===== src/rtl/multi_dataflow_engine_ctrl_pkg.sv =====
// Shared types for the multi-dataflow engine sequencer: FSM states and
// engine-level control/flag bundles used at the integration level.
package multi_dataflow_engine_ctrl_pkg;

   localparam int unsigned ENGINE_CNT_W = 16;

   typedef enum logic [1:0] {
      IDLE,
      START,
      RUN,
      FINISH
   } engine_ctrl_state_t;

   typedef struct packed {
      logic                    start;
      logic [ENGINE_CNT_W-1:0] len;
   } ctrl_engine_t;

   typedef struct packed {
      logic                    busy;
      logic                    done;
      logic [ENGINE_CNT_W-1:0] cnt_out;
      logic                    wdt_err;
   } flags_engine_t;

endpackage


===== src/rtl/multi_dataflow_engine_wdt.sv =====
// Watchdog for the engine sequencer: counts RUN cycles without a kernel done
// beat and flags a sticky error on reaching WDT_CYCLES.
module multi_dataflow_engine_wdt #(
   parameter int unsigned WDT_CYCLES = 1024
) (
   input  logic clk_i,
   input  logic rst_ni,
   input  logic clear_i,
   input  logic run_i,
   input  logic kick_i,
   output logic timeout_o,
   output logic err_o
);

   logic [31:0] cnt_q, cnt_d;
   logic        err_q, err_d;

   // Outside RUN the counter sits at zero, so every entry into RUN starts fresh.
   assign timeout_o = run_i && !kick_i && (cnt_q == 32'(WDT_CYCLES - 1));

   always_comb begin
      cnt_d = (!run_i || kick_i) ? 32'd0 : cnt_q + 32'd1;
      err_d = err_q | timeout_o;
   end

   always_ff @(posedge clk_i) begin
      if (!rst_ni || clear_i) begin
         cnt_q <= 32'd0;
         err_q <= 1'b0;
      end else begin
         cnt_q <= cnt_d;
         err_q <= err_d;
      end
   end

   assign err_o = err_q;

endmodule


===== src/rtl/multi_dataflow_engine_ctrl.sv =====
// Initiator-side sequencer for the multi-dataflow kernel adapter.
// Optional watchdog enabled by defining MULTI_DATAFLOW_ENGINE_WDT_EN.
module multi_dataflow_engine_ctrl
   import multi_dataflow_engine_ctrl_pkg::*;
#(
   parameter int unsigned CNT_W      = 16,
   parameter int unsigned WDT_CYCLES = 1024
) (
   input  logic             clk_i,
   input  logic             rst_ni,
   input  logic             clear_i,
   input  logic             start_i,
   input  logic [CNT_W-1:0] len_i,
   input  logic             kernel_ready_i,
   input  logic             kernel_done_i,
   input  logic             kernel_idle_i,
   output logic             kernel_start_o,
   output logic             busy_o,
   output logic             done_o,
   output logic [CNT_W-1:0] cnt_out_o,
   output logic             wdt_err_o
);

   localparam logic [CNT_W-1:0] ONE = CNT_W'(1);

   engine_ctrl_state_t state_q, state_d;
   logic [CNT_W-1:0]   len_q, len_d;
   logic [CNT_W-1:0]   cnt_q, cnt_d;
   logic               zdone_q, zdone_d;
   logic               wdt_timeout;

   // The adapter's ready flag is observed by the integration, not by this FSM.
   logic unused_ready;
   assign unused_ready = kernel_ready_i;

`ifdef MULTI_DATAFLOW_ENGINE_WDT_EN
   multi_dataflow_engine_wdt #(
      .WDT_CYCLES (WDT_CYCLES)
   ) i_wdt (
      .clk_i     (clk_i),
      .rst_ni    (rst_ni),
      .clear_i   (clear_i),
      .run_i     (state_q == RUN),
      .kick_i    (kernel_done_i),
      .timeout_o (wdt_timeout),
      .err_o     (wdt_err_o)
   );
`else
   logic [31:0] unused_wdt_cycles;
   assign unused_wdt_cycles = WDT_CYCLES;
   assign wdt_timeout       = 1'b0;
   assign wdt_err_o         = 1'b0;
`endif

   always_comb begin
      // NOTE: every signal written here gets a default first so no path can
      // leave it unassigned and infer a latch.
      state_d = state_q;
      len_d   = len_q;
      cnt_d   = cnt_q;
      zdone_d = 1'b0;
      unique case (state_q)
         IDLE: begin
            if (start_i) begin
               if (len_i != '0) begin
                  len_d   = len_i;
                  cnt_d   = '0;
                  state_d = START;
               end else begin
                  zdone_d = 1'b1;
               end
            end
         end
         START: state_d = RUN;
         RUN: begin
            if (kernel_done_i) cnt_d = cnt_q + ONE;
            // A completing beat wins over both the watchdog and a relaunch.
            if (kernel_done_i && (cnt_q == len_q - ONE)) begin
               state_d = FINISH;
            end else if (wdt_timeout) begin
               state_d = FINISH;
            end else if (kernel_idle_i && (cnt_q < len_q)) begin
               state_d = START;
            end
         end
         FINISH: state_d = IDLE;
         default: state_d = IDLE;
      endcase
   end

   // NOTE: reset is synchronous and state uses non-blocking assignments so all
   // registers update together from pre-edge values.
   always_ff @(posedge clk_i) begin
      if (!rst_ni || clear_i) begin
         state_q <= IDLE;
         len_q   <= '0;
         cnt_q   <= '0;
         zdone_q <= 1'b0;
      end else begin
         state_q <= state_d;
         len_q   <= len_d;
         cnt_q   <= cnt_d;
         zdone_q <= zdone_d;
      end
   end

   assign kernel_start_o = (state_q == START);
   assign busy_o         = (state_q != IDLE);
   assign done_o         = (state_q == FINISH) || zdone_q;
   assign cnt_out_o      = cnt_q;

endmodule

===== config.mk =====
export PLATFORM = asap7
export DESIGN_NAME = multi_dataflow_engine_ctrl
export DESIGN_NICKNAME = d
export VERILOG_FILES = /design/src/rtl/multi_dataflow_engine_ctrl_pkg.sv /design/src/rtl/multi_dataflow_engine_wdt.sv /design/src/rtl/multi_dataflow_engine_ctrl.sv
export SDC_FILE = /design/constraint.sdc
export NUM_CORES = 1
export LEC_CHECK = 0
export BUFFER_PORTS_ARGS = -buffer_cell BUFx4_ASAP7_75t_R
export CORE_MARGIN = 2
export CORE_UTILIZATION = 45
export CORNER = BC
export DETAILED_ROUTE_END_ITERATION = 7
export PLACE_DENSITY = 0.76
export RECOVER_POWER = 100
export SETUP_SLACK_MARGIN = 2.0
export SKIP_LAST_GASP = 1
export SYNTH_ARGS = -nofsm -noshare
export SYNTH_HDL_FRONTEND = slang
export SYNTH_SLANG_ARGS = --single-unit

===== constraint.sdc =====
# times in ps, capacitances in fF
create_clock -name clk_i -period 240 [get_ports clk_i]
set_clock_uncertainty 5 [all_clocks]
set_input_delay 12 -clock clk_i [delete_from_list [all_inputs] [get_ports clk_i]]
set_output_delay 12 -clock clk_i [all_outputs]
set_load 2 [all_outputs]

-- Word level (Yosys, flattened, before mapping)
Index checks and enable logic that the tools add are counted.
- $add $sub $neg: 2
- $mul: 0
- divide/modulo/power cells: 0
- magnitude comparators: 1
- equal/unequal tests: 8
- shift-type cells: 0
- muxes and demuxes: 10
- bitwise operators: 2
- reduce and logical (&&, ||, !) cells: 13
- operators with widths (kind ; count):
    16-bit 2-to-1 mux ; 3
    16-bit case mux with 2 select lines ; 1
    16-bit by 1-bit adder with 16-bit output (second input constant) ; 1
    16-bit equality test ; 1
    16-bit < comparator ; 1
    16-bit nonzero test ; 1
    16-bit by 1-bit subtractor with 16-bit output (second input constant) ; 1
    2-bit 2-to-1 mux ; 4
    2-bit case mux with 4 select lines ; 1
    2-bit inequality test (second input constant) ; 3
    3-bit AND reduction ; 2
    2-bit equality test (second input constant) ; 2
    4-bit AND reduction ; 1
    2-bit nonzero test ; 2
    3-bit inequality test (second input constant) ; 1
    3-bit OR reduction ; 1
    2-bit by 1-bit equality test with 1-bit output (second input constant) ; 1
    1-bit logical AND ; 2
    2-bit zero test ; 1
    1-bit logical OR ; 2
    1-bit NOT ; 2
    1-bit zero test ; 1
    1-bit 2-to-1 mux ; 1
- flip-flop bits (word level): 35
- bits in latches: 0
- RAM bits: 0
- ROM bits: 0
- bits of input ports: 23
- output and inout port bits: 20
- word-level logic and storage cells: 40
- memories: 0

-- Longest topological paths before layout
Gate-level depths: netlist (run 1).
- depth in word-level cells: 5
- mapped depth: 8
- mapped depth without buffers: 7

-- Worst setup path before layout (run 1)
OpenSTA, ideal clock, no wires.
- path kind: reg-to-reg
- start: register len_q[2]
- end: register state_q[1]
- setup time: 15.2 ps
- arrival time: 224.2 ps
- required time: 219.8 ps
- path slack: -4.4 ps
- cell stages (with the launch flop): 9
- path buffers: 1
- period minus slack after synthesis: 244.4 ps
- cell sequence: DFFHQNx1 -> BUFx6f -> AND5x2 -> AND4x2 -> XOR2x1 -> OA211x2 -> AND5x2 -> AND5x2 -> OA211x2
- cells in the longest elaborated chain, start to end: 5
- elaborated cells between the ends (all ways): 9
- classes of those cells: add/sub: 1; order compare: 1; eq/ne: 2; mux: 2; reduce/logical: 3
- ends and longest elaborated chain (item ; line ; RTL):
    start: declaration ; multi_dataflow_engine_ctrl.sv:27 ; logic [CNT_W-1:0] len_q, len_d;
    start signal: assignment ; multi_dataflow_engine_ctrl.sv:101 ; len_q <= len_d;
    16-bit by 1-bit subtractor with 16-bit output ; multi_dataflow_engine_ctrl.sv:78 ; if (kernel_done_i && (cnt_q == len_q - ONE)) begin
    16-bit equality test ; multi_dataflow_engine_ctrl.sv:78 ;
    1-bit logical AND ; multi_dataflow_engine_ctrl.sv:78 ;
    2-bit 2-to-1 mux or 3-bit inequality test (tied branches) ; - ;
    2-bit case mux with 4 select lines or 3-bit AND reduction (tied branches) ; - ;
    end signal: assignment ; multi_dataflow_engine_ctrl.sv:100 ; state_q <= state_d;
    end: declaration ; multi_dataflow_engine_ctrl.sv:26 ; engine_ctrl_state_t state_q, state_d;
Several ways; a longest one is shown, not always the timed one.
A chain may end at the register's enable or synchronous reset.

-- Worst setup path in the final report (run 1)
Ends and elaborated chain as after synthesis.

==> results.toml, run 1 <==
[global_routing]
grt_max_degree = 28
grt_pass1_vias = 2592
grt_pass1_wl_mm = 1.23
grt_overflow = 0
grt.total_usage_pct = 5.61

[die]
ioPinCount = 43
die_y_um = 12.9
core_sq_um = 76.0
die_x_um = 12.9
rows = 32
die-area_sq_um = 166
initial_core_util_pct = 46.5

[drt]
routed_via_density = 6.69
drc = 0
ant_nets = 0
wl_um = 758
dr.pass1.iters = 3
wl_m4_um = 44
route.m3.wl_um = 383
drt-m2-wl_um = 298
drt-initial-drc-count = 141
num_vias = 2795
wl_per_cell_um = 1.81

[critical_path]
critPathArrivalTime_ps = 264
r2r_start = "len_q[2]"
crit_type = "flop to flop"
worst_r2r_path_depth = 7
r2r-end = "state_q[1]"
cp_max_fo = 6
critPathLaunchType = "flop"
cp-end-kind = "flop"
required_ps = 267
r2r_setup_slack_ps = 2

[logic_synthesis]
synth_top_area_share_pct = 28.9
synth_nets = 304
syn_inst = 281
synth-seq-cells = 35
synthTopCellsByArea = "DFFHQNx1 29%, XNOR2x2 9.1%, OA211x2 8.6%, NAND2x1 5.7%, AND3x1 4.9%"
synth.yosys.seq_area_share_pct = 28.9
ys_types = 33
yosys_warnings = 1
yosysTopAreaCell = "DFFHQNx1"
synth.cell_area_sq_um = 35.4
synth.avg_cell_area_sq_um = 0.126

[timing]
period_needed_ps = 238
tightest_slew_ps = 68.4
setup_viol_count_final = 0
max_freq_mhz = 4210
final_max_slew_viol_count = 0
finalCritPeriodShare_pct = 99.0
fin_setup_tns_ps = 0
rsz0062_at_grt = "yes"
hold_viol_final = 0
slew_headroom_pct = 78.6

[placement]
place_congestion = 0.549
io_buffers = 40
dp_hpwl_um = 611

[clock_network]
clkTransAtPathRegs_ps = 24
cts_tree = "done"
cts_root_buffer = "BUFx2"
ctsLongestPathBuffers = 2
cts_made_buffers = 5
insertion_delay_ps = 39
cts.sinks = 35
h-tree-depth = 2

[power_and_ir_drop]
power_mw = 0.510
ir_drop_mv = 2.72
switchingPower_mw = 0.137
leakagePower_nw = 31.7
p_int_mw = 0.373
power_density_mw_per_mm2 = 11600
seq_power_share_pct = 45.2
p_sw_share_pct = 26.9
clock_power_share_pct = 27.7
comb_power_share_pct = 27.1

[cells_and_area]
multi_input_area_sq_um = 22.7
diodes = 0
nets = 377
drive_gt1_share_pct = 54.0
nFillCells = 413
most-common-layout-cells = "40 x BUFx4, 35 x DFFHQNx1, 31 x BUFx2"
syn_to_final_growth_pct = 24.6
final_common_cell = "BUFx4"
seq_area_sq_um = 10.2

[min_path]
holdPathEnd = "len_q[6]"
hold_path.class = "input pin to flop"
holdCritStartpoint = "len_i[6]"
min_delay_path_depth = 3

[outcome]
outcome = "finished clean"

[job]
cap_violations = 0
==> kinds of logic after synthesis <==
family	after synthesis	share of synthesized area (%)
AO/OA/AOI/OAI	70	21.9
XOR/XNOR	26	11.8
adder cells (fa/ha/maj)	5	1.85
buffers and inverters	43	7.46
flip-flops	35	28.9
other	1	0.124
AND/OR/NAND/NOR	101	28.0
==> critical path: stages, from the launching register on <==
cell,delay (ps)
DFFHQNx1,50
AND5x2,34
AND4x2,31
XOR2x1,15
OA211x2,20
AND5x2,30
AND5x2,25
OA211x2,20
==> how the worst max path moves through the flow <==
stage	from	end	slack (ps)	cells after the start
3_5_place_dp	len_q[2]	state_q[1]	0.8	7
5_1_grt	len_q[2]	state_q[1]	-2	7
4_1_cts	len_q[2]	state_q[1]	3	7
2_1_floorplan	len_q[0]	state_q[1]	-3	8
3_3_place_gp	len_q[2]	state_q[1]	3	7
6_report	len_q[2]	state_q[1]	2	7
==> through the flow <==
step / hold slack (ps) / cells / area (sq um) / utilization, % / setup WS [ps]
floorplan: 18.1 / 281 / 35.4 / - / -3.27
global placement: 35.5 / 393 / 42.1 / 55.3 / 2.78
detailed placement: 35.5 / 393 / 42.1 / 55.3 / 0.770
CTS: 3.31 / 417 / 44.0 / 57.9 / 2.83
global route: 1.94 / 418 / 44.1 / 58.0 / -1.58
finish: 4.11 / 418 / 44.1 / 58.0 / 2.41
==> what timing repair did <==
item | in CTS | in global routing
endpoints found under the hold margin | 17 | 0
setup buffers | 0 | 1
hold buffers | 17 | 0
endpoints found under the setup margin | 0 | 2
gates resized for setup | 0 | 1
==> sequential cells by signal, indices dropped and copies added (netlist names) <==
name,cells
cnt_out_o,16
len_q,16
state_q,2
zdone_q,1
==> final cells by class <==
cell class	count	share of cell area, %
multi-input cells	202	51.4
repair buffers	83	16.9
inverters	26	2.58
flip-flops and latches	35	23.1
well taps	64	4.23
clock buffers	7	1.62
tie cells	1	0.0992
==> layer usage <==
layer | share of wire [%] | track usage (%) | up-vias
M6 | 0 | 0 | 0
M5 | 4.1 | 1.77 | 0
M2 | 39 | 11.8 | 1518
M3 | 51 | 11.8 | 122
M1 | - | - | 1125
M7 | 0 | 0 | -
M4 | 5.8 | 1.73 | 30
==> power by group through the flow <==
stage	logic (mW)	clock network (mW)	registers [mW]
6_report	0.138	0.141	0.231
5_1_grt	0.143	0.148	0.231
4_1_cts	0.137	0.141	0.231
3_5_place_dp	0.131	0	0.240
3_3_place_gp	0.130	0	0.240
2_1_floorplan	0.107	0	0.238
==> Yosys cell counts <==
cell	count
AND2x2	16
AND3x1	20
AND4x1	3
AND4x2	2
AND5x1	2
AND5x2	3
AO21x1	14
AO22x1	2
AO32x1	1
AOI21x1	1
BUFx2	11
BUFx3	3
BUFx6f	3
DFFHQNx1	35
INVx1	26
MAJx2	5
NAND2x1	23
NAND3x1	1
NOR2x1	5
NOR3x1	1
OA211x2	26
OA21x2	14
OA22x2	2
OA31x2	1
OAI21x1	9
OR2x2	6
OR3x1	12
OR4x1	4
OR5x1	3
TIELOx1	1
XNOR2x2	20
XOR2x1	1
XOR2x2	5
No activity file was read; power rests on OpenSTA's default activity.
==> run 2: changes to the inputs <==
Settings changed: CORE_UTILIZATION 45 to 52, PLACE_DENSITY 0.76 to 0.84.
==> run 2 against run 1 <==
First-iteration DRC count fell by 37%; largest power group unchanged; worst setup slack improved by 3.2 ps; sequential share of layout area rose by 0.12 points; global-route usage rose by 0.74 points; register-to-register slack improved by 3 ps; non-clock buffer count rose by 1; wire length rose by 2.6%; via count rose by 1.7%.
==> results.toml, run 2 (same netlist as run 1, synthesis figures left out) <==
[clock_network]
h-tree-depth = 2
ctsLongestPathBuffers = 2
cts_tree = "done"
cts_made_buffers = 5
insertion_delay_ps = 39
cts_root_buffer = "BUFx2"
clkTransAtPathRegs_ps = 27
cts.sinks = 35

[placement]
dpl.cell_count = 388
dp_hpwl_um = 611
place_congestion = 0.572
dp_worst_setup_slack_ps = 4.97
io_buffers = 40

[cells_and_area]
final_common_cell = "BUFx4"
nFillCells = 354
nets = 378
fin_util_pct = 68.7
diodes = 0
syn_to_final_growth_pct = 24.0
drive_gt1_share_pct = 53.9
most-common-layout-cells = "40 x BUFx4, 35 x DFFHQNx1, 33 x BUFx2"
finalNonFillerCells = 414

[critical_path]
crit_type = "flop to flop"
cp_max_fo = 6
critPathLaunchType = "flop"
crit_top_cell = "AND5x2"
cp-end-kind = "flop"
critPathArrivalTime_ps = 262
max_stage_delay_ps = 45
required_ps = 267
crit_chain = "AND5x2 -> AND5x1 -> XNOR2x2 -> OAI21x1 -> AO32x1 -> AND5x2 -> OA211x2"
crit_path_top_delay_cell = "DFFHQNx1"

[die]
initial_core_util_pct = 55.4
core_sq_um = 63.8
die-area_sq_um = 150
die_y_um = 12.2
rows = 29
die_x_um = 12.2
ioPinCount = 43

[drt]
drc = 0
dr.pass1.iters = 4
drt-initial-drc-count = 89
drt-m2-wl_um = 282
ant_nets = 0
routed_via_density = 6.86
route.m3.wl_um = 398
wl_m4_um = 59
num_vias = 2842
wl_um = 778
wl_per_cell_um = 1.88
route.top_layer_used = "M5"

[global_routing]
grt_pass1_vias = 2612
grt_pass1_wl_mm = 1.25
grt.total_usage_pct = 6.34
grt_max_degree = 19
grt_overflow = 0

[power_and_ir_drop]
power_density_mw_per_mm2 = 11800
ir_drop_mv = 2.82
seq_power_share_pct = 44.6
switchingPower_mw = 0.142
comb_power_share_pct = 26.7
clock_power_share_pct = 28.7
leakagePower_nw = 31.6
power_mw = 0.517
p_sw_share_pct = 27.4
p_int_mw = 0.375

[min_path]
hold_path.class = "input pin to flop"

[job]
cap_violations = 0

[timing]
finalCritPeriodShare_pct = 97.7
rsz0062_at_grt = "no"
tightest_slew_ps = 56.1
period_needed_ps = 234
max_freq_mhz = 4270
hold_viol_final = 0
final.setup.worst_slack_ps = 5.58
slew_headroom_pct = 82.5
setup_viol_count_final = 0
final_max_slew_viol_count = 0

[outcome]
outcome = "finished clean"
==> run 2: changes by cell type in the layout (fill, tap and decap cells not counted) <==
cell / before / now
BUFx3: 17 / 16
AND5x2: 4 / 3
INVx3: 0 / 1
AND5x1: 1 / 2
BUFx2: 31 / 33
==> run 2: stage by stage <==
step / TNS [ps] / cell area, sq um / hold WS, ps
global route: 0 / 43.9 / 1.04
global placement: 0 / 41.9 / 35.4
CTS: 0 / 43.9 / 2.58
floorplan: -6.10 / 35.4 / 18.1
detailed placement: 0 / 41.9 / 35.5
finish: 0 / 43.9 / 3.02
==> run 2: final timing paths <==
kind	start	end	slack [ps]	cells past startpoint
setup / recovery	len_q[4]	state_q[1]	6	7
hold / removal	len_i[14]	len_q[14]	3	3
setup reg to reg	len_q[4]	state_q[1]	6	7
hold reg to reg	cnt_out_o[8]	cnt_out_o[8]	48	2
==> run 2: power by group through the flow <==
stage / registers, mW / logic (mW) / clock network, mW
final: 0.231 / 0.138 / 0.148
after global routing: 0.231 / 0.142 / 0.155
after CTS: 0.231 / 0.137 / 0.149
after detailed placement: 0.239 / 0.131 / 0
after global placement: 0.239 / 0.130 / 0
after floorplan: 0.238 / 0.107 / 0
==> run 2: layout make-up <==
type                       count  area [sq um]  share of cell area, %
tie                            1        0.0437                 0.0997
inverter                      26          1.14                   2.59
tap                           58          1.69                   3.86
multi-input combinational    202          22.5                   51.2
clock buffer                   7         0.714                   1.63
sequential                    35          10.2                   23.3
timing repair buffer          84          7.52                   17.1
clock inverter                 1        0.0729                  0.166
==> run 2: routing by layer <==
metal,vias to the layer above,global-route usage [%]
M1,1127,-
M2,1536,12.6
M3,142,13.6
M4,37,2.10
M5,0,2.32
M6,0,0
M7,-,0
==> run 2: timing repair <==
action | 4_1_cts | 5_1_grt
endpoints found under the hold margin | 17 | 0
resized for setup | 0 | 0
hold buffers | 17 | 0
setup buffers | 0 | 1
setup endpoints to repair | 0 | 2
==> run 2: worst max-delay path, delay by kind of cell (launching register included) <==
kind / cells / cell delay (ps)
AO/OA/AOI/OAI: 3 / 49
XOR/XNOR: 1 / 28
flip-flops: 1 / 45
AND/OR/NAND/NOR: 3 / 100
